==> config.mk <==
export PLATFORM = ihp-sg13g2
export DESIGN_NAME = orb_kp_arbiter
export DESIGN_NICKNAME = d
export VERILOG_FILES = /design/src/rtl/orb_kp_pkg.sv /design/src/rtl/orb_kp_fifo.sv /design/src/rtl/orb_kp_arbiter.sv
export SDC_FILE = /design/constraint.sdc
export NUM_CORES = 1
export LEC_CHECK = 0
export ABC_AREA = 1
export BUFFER_PORTS_ARGS = -buffer_cell sg13g2_buf_2
export CORE_ASPECT_RATIO = 0.75
export CORE_MARGIN = 20
export CORE_UTILIZATION = 56
export CTS_BUF_LIST = sg13g2_buf_8
export DETAILED_ROUTE_END_ITERATION = 8
export PLACE_DENSITY = 0.78
export SLEW_MARGIN = 20
export SYNTH_ARGS = -nofsm -noshare
export SYNTH_HDL_FRONTEND = slang
export SYNTH_SLANG_ARGS = --single-unit
==> constraint.sdc <==
create_clock -name clk -period 5.82 [get_ports clk]
set_clock_uncertainty 0.15 [all_clocks]
set_input_delay 0.582 -clock clk [delete_from_list [all_inputs] [get_ports clk]]
set_output_delay 0.582 -clock clk [all_outputs]
set_load 0.01 [all_outputs]
==> src/rtl/orb_kp_pkg.sv <==
// rtl/orb_kp_pkg.sv - shared widths, keypoint record and frame state for the keypoint arbiter
package orb_kp_pkg;

    localparam int KP_W  = 20;
    localparam int MOM_W = 21;
    localparam int CNT_W = 14;

    typedef struct packed {
        logic [KP_W-1:0]  kp;
        logic [MOM_W-1:0] m10;
        logic [MOM_W-1:0] m01;
    } kp_rec_t;

    typedef enum logic [1:0] {
        IDLE  = 2'd0,
        RUN   = 2'd1,
        DRAIN = 2'd2,
        DONE  = 2'd3
    } state_t;

endpackage

==> src/rtl/orb_kp_fifo.sv <==
// rtl/orb_kp_fifo.sv - show-ahead synchronous FIFO of keypoint records
module orb_kp_fifo
    import orb_kp_pkg::*;
#(
    parameter int DEPTH = 4
) (
    input  logic    clk,
    input  logic    rst,
    input  logic    wr_en,
    input  kp_rec_t wr_data,
    input  logic    rd_en,
    output kp_rec_t rd_data,
    output logic    full,
    output logic    empty
);

    localparam int AW = $clog2(DEPTH);
    localparam logic [AW:0] PTR_ONE = 1;

    kp_rec_t     mem [DEPTH];
    logic [AW:0] wr_ptr;
    logic [AW:0] rd_ptr;

    // Pointers carry one extra wrap bit so full and empty are distinguishable.
    always_ff @(posedge clk) begin
        if (rst) begin
            wr_ptr <= '0;
            rd_ptr <= '0;
        end else begin
            if (wr_en && !full) wr_ptr <= wr_ptr + PTR_ONE;
            if (rd_en && !empty) rd_ptr <= rd_ptr + PTR_ONE;
        end
    end

    // Storage has no reset; only the pointers define what is valid.
    always_ff @(posedge clk) begin
        if (wr_en && !full) mem[wr_ptr[AW-1:0]] <= wr_data;
    end

    assign rd_data = mem[rd_ptr[AW-1:0]];
    assign empty   = (wr_ptr == rd_ptr);
    assign full    = (wr_ptr[AW] != rd_ptr[AW]) && (wr_ptr[AW-1:0] == rd_ptr[AW-1:0]);

endmodule

==> src/rtl/orb_kp_arbiter.sv <==
// rtl/orb_kp_arbiter.sv - merges two FAST corner streams into one keypoint port (ORB_KP_FIXED_PRIO_EN selects strict fast1 priority)
module orb_kp_arbiter
    import orb_kp_pkg::*;
#(
    parameter int FIFO_DEPTH = 4,
    parameter int MAX_KP     = 8191
) (
    input  logic             clk,
    input  logic             rst,
    input  logic             start,
    input  logic             frame_end,
    input  logic             s1_valid,
    output logic             s1_ready,
    input  logic [KP_W-1:0]  s1_kp,
    input  logic [MOM_W-1:0] s1_m10,
    input  logic [MOM_W-1:0] s1_m01,
    input  logic             s2_valid,
    output logic             s2_ready,
    input  logic [KP_W-1:0]  s2_kp,
    input  logic [MOM_W-1:0] s2_m10,
    input  logic [MOM_W-1:0] s2_m01,
    output logic             m_valid,
    input  logic             m_ready,
    output logic [KP_W-1:0]  m_kp,
    output logic [MOM_W-1:0] m_m10,
    output logic [MOM_W-1:0] m_m01,
    output logic             m_src,
    output logic [CNT_W-1:0] num_kp1,
    output logic [CNT_W-1:0] num_kp2,
    output logic             busy,
    output logic             done,
    output logic             overflow
);

    localparam logic [CNT_W-1:0] MAX_KP_C = CNT_W'(MAX_KP);

    state_t           state;
    logic [CNT_W-1:0] acc_cnt;
    kp_rec_t          f1_rdata;
    kp_rec_t          f2_rdata;
    logic             f1_full, f1_empty, f2_full, f2_empty;
    logic             acc1, acc2, keep1, keep2, drop;
    logic             load, sel;

    // Sources may only push while the frame is running and their FIFO has room.
    always_comb begin
        s1_ready = (state == RUN) && !f1_full;
        s2_ready = (state == RUN) && !f2_full;
        acc1     = s1_valid && s1_ready;
        acc2     = s2_valid && s2_ready;
        // fast1 claims the last free slot first when both arrive together
        keep1    = acc1 && (acc_cnt < MAX_KP_C);
        keep2    = acc2 && ((acc_cnt + CNT_W'(keep1)) < MAX_KP_C);
        drop     = (acc1 && !keep1) || (acc2 && !keep2);
    end

    orb_kp_fifo #(.DEPTH(FIFO_DEPTH)) u_fifo1 (
        .clk     (clk),
        .rst     (rst),
        .wr_en   (keep1),
        .wr_data ('{kp: s1_kp, m10: s1_m10, m01: s1_m01}),
        .rd_en   (load && !sel),
        .rd_data (f1_rdata),
        .full    (f1_full),
        .empty   (f1_empty)
    );

    orb_kp_fifo #(.DEPTH(FIFO_DEPTH)) u_fifo2 (
        .clk     (clk),
        .rst     (rst),
        .wr_en   (keep2),
        .wr_data ('{kp: s2_kp, m10: s2_m10, m01: s2_m01}),
        .rd_en   (load && sel),
        .rd_data (f2_rdata),
        .full    (f2_full),
        .empty   (f2_empty)
    );

    assign load = (!m_valid || m_ready) && (!f1_empty || !f2_empty);

`ifdef ORB_KP_FIXED_PRIO_EN
    assign sel = f1_empty;
`else
    logic rr_last;

    assign sel = f1_empty ? 1'b1 : (f2_empty ? 1'b0 : ~rr_last);

    // Remember the last granted source; starts as fast2 so fast1 wins the first tie.
    always_ff @(posedge clk) begin
        if (rst) rr_last <= 1'b1;
        else if (load) rr_last <= sel;
    end
`endif

    // Output register: refills whenever empty or being consumed, holds otherwise.
    always_ff @(posedge clk) begin
        if (rst) begin
            m_valid <= 1'b0;
            m_kp    <= '0;
            m_m10   <= '0;
            m_m01   <= '0;
            m_src   <= 1'b0;
        end else if (load) begin
            m_valid <= 1'b1;
            m_kp    <= sel ? f2_rdata.kp  : f1_rdata.kp;
            m_m10   <= sel ? f2_rdata.m10 : f1_rdata.m10;
            m_m01   <= sel ? f2_rdata.m01 : f1_rdata.m01;
            m_src   <= sel;
        end else if (m_ready) begin
            m_valid <= 1'b0;
        end
    end

    // Frame sequencing, accepted-record count and sticky drop flag.
    always_ff @(posedge clk) begin
        if (rst) begin
            state    <= IDLE;
            acc_cnt  <= '0;
            overflow <= 1'b0;
        end else begin
            case (state)
                IDLE: if (start) begin
                    state    <= RUN;
                    acc_cnt  <= '0;
                    overflow <= 1'b0;
                end
                RUN: begin
                    acc_cnt <= acc_cnt + CNT_W'(keep1) + CNT_W'(keep2);
                    if (drop) overflow <= 1'b1;
                    if (frame_end) state <= DRAIN;
                end
                DRAIN: if (f1_empty && f2_empty && !m_valid) state <= DONE;
                default: state <= IDLE;
            endcase
        end
    end

    // Per-source emitted counts, cleared when a new frame starts.
    always_ff @(posedge clk) begin
        if (rst) begin
            num_kp1 <= '0;
            num_kp2 <= '0;
        end else if (state == IDLE && start) begin
            num_kp1 <= '0;
            num_kp2 <= '0;
        end else if (m_valid && m_ready) begin
            if (m_src) num_kp2 <= num_kp2 + CNT_W'(1);
            else       num_kp1 <= num_kp1 + CNT_W'(1);
        end
    end

    assign busy = (state == RUN) || (state == DRAIN);
    assign done = (state == DONE);

endmodule
; ---- Word-level counts from Yosys, hierarchy flattened
; Memory sizes are Yosys's and may differ from the RTL's. A register that Yosys moved wholly into a read port is not among the register bits.
; Cells that the tools add are included.
[totals]
register_bits = 122
latch_bits = 0
mem_bits_rw = 496
rom_bits = 0
in_bits = 131
output_inout_bits = 97
memories = 2
[memory_table]
columns = memory, words, width, rd, rd_ports_with_merged_regs, write_ports, line_no
row1 = u_fifo1.mem, 4, 62, 1, 1, 1, orb_kp_fifo.sv:20  ; kp_rec_t mem [DEPTH];
row2 = u_fifo2.mem, 4, 62, 1, 1, 1, orb_kp_fifo.sv:20
[classes]
addsub = 8
n_mul = 0
div_mod_pow = 0
order_cmp = 2
eq_ne = 13
shift = 0
n_mux = 24
n_bitwise = 2
reduce_logical = 42
[op_table]
columns = op, n
row1 = two-way mux 21 bit, 2
row2 = adder 14 x 1 -> 14 bit, 2
row3 = "adder 14 x 1 -> 14 bit, second input constant", 2
row4 = "< comparator 14 x 13 -> 1 bit, second input constant", 2
row5 = one-hot mux 14 bit (2 select lines), 1
row6 = logical AND 1 bit, 21
row7 = two-way mux 20 bit, 1
row8 = two-way mux 14 bit, 1
row9 = two-way mux 2 bit, 7
row10 = "adder 3 x 1 -> 3 bit, second input constant", 4
row11 = two-way mux 1 bit, 10
row12 = zero test 1 bit, 8
row13 = "inequality test 2 bit, second input constant", 4
row14 = == test 3 bit, 2
row15 = one-hot mux 2 bit (3 select lines), 1
row16 = AND reduction 2 bit, 3
row17 = AND reduction 3 bit, 2
row18 = == test 2 bit, 2
row19 = "== test 2 bit, second input constant", 2
row20 = logical OR 1 bit, 4
row21 = nonzero test 2 bit, 2
row22 = "== test 2 x 1 -> 1 bit, second input constant", 1
row23 = zero test 2 bit, 1
row24 = inequality test 1 bit, 2
row25 = 3 further kinds, 4

; ---- Logic depth before layout (Yosys ltp)
; Gate-level depths: netlist (run 1).
[depth]
ltp_word = 14
depth_mapped = 28

; ---- Hierarchy
; A second synthesis (run 1) with hierarchy kept.
[unflattened]
cells_unflattened = 3708
area_unflattened_um2 = 57840.2
[by_module_without_submodules]
columns = module, n_inst, cells_per_inst, area_per_inst_um2, seq_area_each_um2
row1 = orb_kp_fifo at u_fifo2, 1, 1508, 23764.5, 12541.1
row2 = orb_kp_fifo at u_fifo1, 1, 1503, 23708.2, 12541.1
row3 = orb_kp_arbiter, 1, 697, 10367.5, 5388.8

; ---- Worst setup path after synthesis (run 1)
; Ideal clock, no wire load.
[synth_path]
kind = input-to-reg
from = in s1_valid
to = reg acc_cnt[11]
arrival_time_ps = 2127
required_ps = 5545
setup_slack_ps = 3418
path_stages = 16
cell_sequence = nand3_1 -> nor3_2 -> buf_8 -> nand3_1 -> nor3_2 -> nand4_1 -> nand2_2 -> nor2_1 -> nand2_2 -> nand4_1 -> buf_4 -> nor3_2 -> nand3_1 -> nand2_1 -> nand3_1 -> a21oi_2
[synth_via]
elab_chain_cells = 7
[synth_lines]
columns = element, line_no
row1 = from (decl), orb_kp_arbiter.sv:12  ; input logic s1_valid,
row2 = logical AND 1 bit (*), orb_kp_arbiter.sv:49  ; acc1 = s1_valid && s1_ready;
row3 = logical AND 1 bit (*), orb_kp_arbiter.sv:52  ; keep1 = acc1 && (acc_cnt < MAX_KP_C);
row4 = adder 14 x 1 -> 14 bit (*), "orb_kp_arbiter.sv:53, orb_kp_arbiter.sv:128"
row5 = < comparator 14 x 13 -> 1 bit, orb_kp_arbiter.sv:53  ; keep2 = acc2 && ((acc_cnt + CNT_W'(keep1)) < MAX_KP_C);
row6 = logical AND 1 bit, orb_kp_arbiter.sv:53
row7 = adder 14 x 1 -> 14 bit (*), orb_kp_arbiter.sv:128  ; acc_cnt <= acc_cnt + CNT_W'(keep1) + CNT_W'(keep2);
row8 = one-hot mux 14 bit (2 select lines) (*), orb_kp_arbiter.sv:121  ; case (state)
row9 = to (signal assigned), orb_kp_arbiter.sv:128
row10 = to (decl), orb_kp_arbiter.sv:38  ; logic [CNT_W-1:0] acc_cnt;
; Every way passes the cells marked *; elsewhere a longest branch is shown, timed or not.
; A chain may end at the register's enable or synchronous reset.

; ---- Worst setup path in the final report (run 1)
[layout_path]
from = reg acc_cnt[3]
to = mem u_fifo2.mem[1][30] (netlist bit)
[layout_via]
elab_chain_cells = 8
[layout_lines]
columns = element, line_no
row1 = < comparator 14 x 13 -> 1 bit, orb_kp_arbiter.sv:52
row2 = logical AND 1 bit, orb_kp_arbiter.sv:52
row3 = adder 14 x 1 -> 14 bit (*), orb_kp_arbiter.sv:53
row4 = < comparator 14 x 13 -> 1 bit (*), orb_kp_arbiter.sv:53
row5 = logical AND 1 bit (*), orb_kp_arbiter.sv:53
row6 = logical AND 1 bit (*), orb_kp_fifo.sv:37  ; if (wr_en && !full) mem[wr_ptr[AW-1:0]] <= wr_data;
row7 = two-way mux 1 bit (*), orb_kp_fifo.sv:37
row8 = two-way mux 1 bit (not written as such) (*), orb_kp_fifo.sv:37
row9 = to (decl), orb_kp_fifo.sv:20
; Marks and branches as above.

==> flow_metrics.env, run 1 <==
export IMPL_drt_pass1_iter_count=4
export IMPL_area_delta_synth_final_pct=17.59
export IMPL_leakagePower_nw=2105
export IMPL_cp_arrival_ps=3400
export IMPL_layout_nets=4375
export IMPL_viasPerCell=5.617
export IMPL_period_share=0.5700
export IMPL_worstSetupStartpointType="flip-flop"
export IMPL_drt_total_wl_um=105000
export IMPL_ys_types=27
export IMPL_drtIter0Drc=1258
export IMPL_io_buffers=227
export IMPL_drv_slew=0
export IMPL_cts_root_buf="buf_8"
export IMPL_h_tree_depth=4
export IMPL_use_metal2=0.2611
export IMPL_worstPathMaxFanout=8
export IMPL_cts_buffers=95
export IMPL_drv_cap=0
export IMPL_grt_pass1_vias=24050
export IMPL_utilization=0.6758
export IMPL_status="complete, but fails checks"
export IMPL_metal4_usage=0.002281
export IMPL_dr_total_vias=23850
export IMPL_powerDensity_nw_per_um2=208.6
export IMPL_finalHoldViolations=0
export IMPL_power_total_mw=12.71
export IMPL_wl_per_cell_um=24.73
export IMPL_drc=0
export IMPL_syn_area_sq_um=51840
export IMPL_place_worst_setup_slack_ps=2432
export IMPL_relSlewSlack=0.8035
export IMPL_grt_busiest_layer="Metal2"
export IMPL_layout_commonest_cell="nand2_1"
export IMPL_grt_pass1_wl_um=161500
export IMPL_end_kind="flip-flop"
export IMPL_cts_tree="built"
export IMPL_clock_sinks=622
export IMPL_synth_seq_cells=622
export IMPL_required_ps=5910
export IMPL_dpl_hpwl_um=84050
export IMPL_core_area_sq_um=90190
export IMPL_ant_nets=0
export IMPL_avgSynthCellArea_sq_um=16.09
export IMPL_netlist_instances=3221
export IMPL_violations="max-fanout violations"
export IMPL_fin_setup_tns_ps=0
export IMPL_die_y_um=303.5
export IMPL_most_common_layout_cells="824 x nand2_1, 622 x dfrbpq_1, 622 x tiehi"
export IMPL_path_class="reg -> reg"
export IMPL_clock_latency_ps=360
export IMPL_die_area_sq_um=118800
export IMPL_ir_worst_vdd_uv=5555
export IMPL_seq_area_frac_synth=0.5879
export IMPL_start_util=0.5747
export IMPL_gp_congestion=0.4861
export IMPL_antenna_found_initial=0
export IMPL_rsz0062_at_grt="no"
export IMPL_row_count=68
export IMPL_ioPinCount=228
export IMPL_min_period_ps=3317
export IMPL_cts_hold_buf=0
export IMPL_hold_class="reg -> reg"
export IMPL_n_antenna_cell=0
export IMPL_worstMarginPinSlew_ps=492.8
export IMPL_die_w_um=391.3
export IMPL_synthFlopType="dfrbpq_1"
export IMPL_grt_ovfl_total=0
export IMPL_hold_ws_ps=138.1
export IMPL_cts_buffer_depth=3
export IMPL_drive_gt1_frac=0.08009
export IMPL_cts_resized=0
export IMPL_use_metal3=0.1923
export IMPL_tap_cell_count=0
export IMPL_grt_max_degree=17
export IMPL_ys_warnings_count=1
export IMPL_cts_setup_buffers=0
export IMPL_fmax_ghz=0.3014
export IMPL_path_clk_slew_ps=30
export IMPL_setup_viol=0
export IMPL_fin_ws_ps=2503
export IMPL_fanout_violations=1
export IMPL_gr_usage_all_layers=0.1123
-- metal layers --
| metal | vias up | part of all wire | wire, um |
|---|---|---|---|
| Metal1 | 12660 | - | - |
| Metal4 | 8 | 0.034 | 3553 |
| Metal5 | - | 0.00092 | 97 |
| Metal3 | 530 | 0.46 | 48540 |
| Metal2 | 10650 | 0.50 | 52800 |
-- sequential cells by signal, indices dropped and copies added (netlist names), named ones only --
register        flops
acc_cnt            14
m_kp               20
m_m01              21
m_m10              21
m_src               1
m_valid             1
num_kp1            14
num_kp2            14
overflow            1
rr_last             1
state               2
u_fifo1.mem       248
u_fifo1.rd_ptr      3
u_fifo1.wr_ptr      3
u_fifo2.mem       248
u_fifo2.rd_ptr      3
u_fifo2.wr_ptr      3
-- synth_stat cells, types with 5 or more instances --
cell type,n,share of area
nor2_1,120,0.017
xor2_1,5,0.0014
nand3_1,21,0.0037
nand4_1,5,0.0011
dfrbpq_1,622,0.59
nor2b_1,5,0.00088
nor3_1,42,0.0074
xnor2_1,8,0.0022
buf_4,31,0.0087
o21ai_1,506,0.089
inv_1,198,0.021
a22oi_1,124,0.026
buf_1,193,0.027
nand2b_1,7,0.0012
nand2_1,824,0.12
a21oi_1,461,0.081
buf_2,21,0.0037
-- per-stage QoR --
| step | instances | area [sq um] |
|---|---|---|
| after global routing | 4245 | 60950 |
| after CTS | 4245 | 60950 |
| after floorplan | 3842 | 56340 |
| final | 4245 | 60950 |
| after global placement | 4147 | 58660 |
| after detailed placement | 4147 | 58660 |
-- cells by family (layout without fill, tap and decap cells) --
logic type / count (synthesis) / count (layout) / share of synthesized area
other: 1 / 622 / 0.0001400
buffers and inverters: 450 / 853 / 0.06210
xor gates and xnor gates: 13 / 13 / 0.003641
and+or+nand+nor: 1042 / 1042 / 0.1505
DFF: 622 / 622 / 0.5879
AOI/OAI and AO/OA: 1093 / 1093 / 0.1958
-- area by class of cell --
cell class	instances	area, sq um
clock buffer	97	2288
clock inverter	1	7.258
fill	4499	29240
inverter	202	1107
multi-input combinational	2148	18140
sequential	622	30470
tie	622	4514
timing repair buffer	553	4425
-- path summary, 6_finish.rpt --
| path | startpoint | to | slack, ps | depth (start not counted) |
|---|---|---|---|---|
| worst max register to register | acc_cnt[3]$_SDFFE_PP0P_ | u_fifo2.mem[1][30]$_DFFE_PP_ | 2500 | 26 |
| worst min register to register | u_fifo1.mem[0][12]$_DFFE_PP_ | u_fifo1.mem[0][12]$_DFFE_PP_ | 140 | 2 |
| worst max-delay path | acc_cnt[3]$_SDFFE_PP0P_ | u_fifo2.mem[1][30]$_DFFE_PP_ | 2500 | 26 |
| worst min-delay path | u_fifo1.mem[0][12]$_DFFE_PP_ | u_fifo1.mem[0][12]$_DFFE_PP_ | 140 | 2 |
-- critical path, stage by stage, from the launching register on --
cell and delay [ps]:
dfrbpq_1 220, nand2_1 80, nor2_1 110, inv_2 50
nor2_1 90, nand2_1 90, nor2_1 100, nor3_2 70
buf_1 140, inv_1 80, a21oi_1 110, nor2b_1 100
nand2_1 90, nor2_1 80, nand2_1 60, a21oi_1 90
nand2_2 90, nand2_2 100, nor2_2 70, nand2_1 130
buf_1 190, buf_1 200, buf_1 190, buf_1 180
buf_1 190, nand2_1 80, o21ai_1 50
-- report_power, final --
group	internal (mW)	total [mW]	switching [mW]
sequential	7.24	7.64	0.394
combinational	0.919	2.81	1.89
clock	1.23	2.27	1.04
total	9.39	12.7	3.32
Note: power is estimated with default switching activity, not from simulation.
==> run 2: changes to the inputs <==
==> constraint.sdc (replaced) <==
create_clock -name clk -period 3.31 [get_ports clk]
set_clock_uncertainty 0.15 [all_clocks]
set_input_delay 0.331 -clock clk [delete_from_list [all_inputs] [get_ports clk]]
set_output_delay 0.331 -clock clk [all_outputs]
set_load 0.01 [all_outputs]
==> run 2 against run 1 <==
  * The flow still finishes with violations (max-fanout violations)
  * Critical endpoint is now u_fifo2.mem[3][40]$_DFFE_PP_
  * Cell area is 0.47% higher
  * Combinational power increased by 78%
  * Via count increased by 0.86%
  * Routed wire length rose by 1.8%
  * Largest cell class unchanged
  * Critical path depth fell by 9
  * Global-route usage increased by 0.16 points
  * Core utilization rose by 0.32 points
  * Worst hold slack lost 94 ps
==> flow_metrics.env, run 2 (synthesis results as in run 1) <==
export IMPL_most_common_layout_cells="824 x nand2_1, 622 x dfrbpq_1, 622 x tiehi"
export IMPL_setup_viol=0
export IMPL_pwr_share_clk=0.178
export IMPL_end_kind="flip-flop"
export IMPL_r2r_start="state[0]$_SDFFE_PP0P_"
export IMPL_clock_sinks=622
export IMPL_required_ps=3390
export IMPL_dpl_hpwl_um=85930
export IMPL_timing_rr_end="u_fifo2.mem[3][40]$_DFFE_PP_"
export IMPL_n_antenna_cell=0
export IMPL_clock_latency_ps=360
export IMPL_h_tree_depth=4
export IMPL_drt_pass1_iter_count=7
export IMPL_grt_ovfl_total=0
export IMPL_cp_arrival_ps=3140
export IMPL_start_util=0.5747
export IMPL_hold_path_end="u_fifo1.mem[3][58]$_DFFE_PP_"
export IMPL_tap_cell_count=0
export IMPL_worstSetupStartpointType="flip-flop"
export IMPL_p_sw_frac=0.2631
export IMPL_reg2reg_slack_ps=260
export IMPL_p_seq_frac=0.599
export IMPL_fanout_violations=1
export IMPL_hold_ws_ps=43.82
export IMPL_cts_tree="built"
export IMPL_antenna_found_initial=0
export IMPL_worstMarginPinSlew_ps=757.4
export IMPL_power_total_mw=22.42
export IMPL_die_w_um=391.3
export IMPL_intPower_mw=16.52
export IMPL_placed_area_sq_um=58860
export IMPL_cts_buffer_depth=3
export IMPL_ioPinCount=228
export IMPL_viasPerCell=5.620
export IMPL_finalHoldViolations=0
export IMPL_drt_total_wl_um=106900
export IMPL_grt_max_degree=17
export IMPL_drtIter0Drc=1386
export IMPL_status="complete, but fails checks"
export IMPL_min_period_ps=3055
export IMPL_multiInputGateArea_sq_um=18140
export IMPL_pwr_share_comb=0.223
export IMPL_gp_congestion=0.4770
export IMPL_row_count=68
export IMPL_cts_buffers=95
export IMPL_drv_cap=0
export IMPL_relSlewSlack=0.6979
export IMPL_rr_worst_depth=17
export IMPL_min_path_cells=3
export IMPL_hold_start="s1_kp[16]"
export IMPL_ant_nets=0
export IMPL_fin_area_sq_um=61240
export IMPL_dr_total_vias=24050
export IMPL_path_clk_slew_ps=30
export IMPL_cp_cell_sequence="inv_2 -> nor2_2 -> nand3_1 -> nor3_2 -> nand3_1 -> nor3_2 -> nand4_1 -> nand2_2 -> nor2_1 -> nand2_2 -> nand2_2 -> nor2_2 -> nand2_1 -> buf_1 -> buf_1 -> nand2_1 -> o21ai_1"
export IMPL_rsz0062_at_grt="no"
export IMPL_drive_gt1_frac=0.08063
export IMPL_period_share=0.9228
export IMPL_p_sw_mw=5.900
export IMPL_wl_per_cell_um=24.99
export IMPL_fin_setup_tns_ps=0
export IMPL_fmax_ghz=0.3274
export IMPL_cp_common_cell="nand2_2"
export IMPL_powerDensity_nw_per_um2=366.2
export IMPL_die_area_sq_um=118800
export IMPL_io_buffers=227
export IMPL_drv_slew=0
export IMPL_violations="max-fanout violations"
export IMPL_layout_area_seq_sq_um=30470
export IMPL_core_area_sq_um=90190
export IMPL_gr_usage_all_layers=0.1139
export IMPL_grt_pass1_vias=24290
export IMPL_leakagePower_nw=2083
export IMPL_grt_pass1_wl_um=163200
export IMPL_slowest_delay_ps=300
export IMPL_crit_slowest_cell="nand2_1"
export IMPL_nFillCells=4490
export IMPL_cts_resized=0
export IMPL_area_delta_synth_final_pct=18.14
export IMPL_layout_commonest_cell="nand2_1"
export IMPL_drc=0
export IMPL_ir_worst_vdd_uv=9197
export IMPL_layout_nets=4409
export IMPL_hold_class="in -> reg"
export IMPL_die_y_um=303.5
export IMPL_path_class="reg -> reg"
export IMPL_worstPathMaxFanout=8
export IMPL_cts_root_buf="buf_8"
run 2: final cells by class:
cell class              instances  area share
clock buffers                  97     0.03736
repair buffers                587     0.07692
flip-flops and latches        622      0.4976
multi-input cells            2148      0.2962
tie cells                     622     0.07372
clock inverters                 1   0.0001185
inverters                     202     0.01807
run 2: power groups by stage:
stage | logic [mW] | registers, mW | clock network, mW
2_1_floorplan | 3.08 | 13.3 | 0
3_3_place_gp | 4.79 | 13.5 | 0
3_5_place_dp | 4.94 | 13.5 | 0
4_1_cts | 4.96 | 13.4 | 4.02
5_1_grt | 5.63 | 13.6 | 4.28
6_report | 5.00 | 13.4 | 3.99
run 2: critical path: cells and delay by family, from the launching register on:
| kind | cells | cell delay [ps] |
|---|---|---|
| AO/OA/AOI/OAI | 1 | 50 |
| AND/OR/NAND/NOR | 13 | 1990 |
| buffers and inverters | 3 | 520 |
| flip-flops | 1 | 220 |
run 2: timing repair:
action	in CTS	in global routing
endpoints found under the hold margin	4	0
hold buffers	2	0
setup endpoints to repair	0	52
setup buffers	0	4
run 2: layer usage:
layer | track usage | wire [um]
Metal2 | 0.2638 | 53270
Metal3 | 0.1968 | 49840
Metal4 | 0.001368 | 3742
Metal5 | 0 | 64
run 2: worst max-delay path by stage:
stage                                               from                      endpoint  slack (ps)  cells past startpoint
final                              state[0]$_SDFFE_PP0P_  u_fifo2.mem[3][40]$_DFFE_PP_         260                     17
after global routing               state[0]$_SDFFE_PP0P_  u_fifo2.mem[3][35]$_DFFE_PP_          40                     16
after CTS                          state[0]$_SDFFE_PP0P_  u_fifo2.mem[2][23]$_DFFE_PP_         210                     16
after detailed placement           state[0]$_SDFFE_PP0P_  u_fifo2.mem[2][23]$_DFFE_PP_         240                     16
after global placement    u_fifo1.wr_ptr[1]$_SDFFE_PP0P_  u_fifo2.mem[2][28]$_DFFE_PP_         430                     16
after floorplan           u_fifo1.wr_ptr[1]$_SDFFE_PP0P_      acc_cnt[11]$_SDFFE_PP0P_        1090                     19
run 2: through the flow:
stage          setup WS (ps)  cells  utilization
2_1_floorplan           1091   3842            -
4_1_cts                205.2   4275       0.6785
5_1_grt                36.20   4279       0.6790
3_5_place_dp           241.1   4175       0.6527
6_report               255.5   4279       0.6790
3_3_place_gp           430.8   4175       0.6527
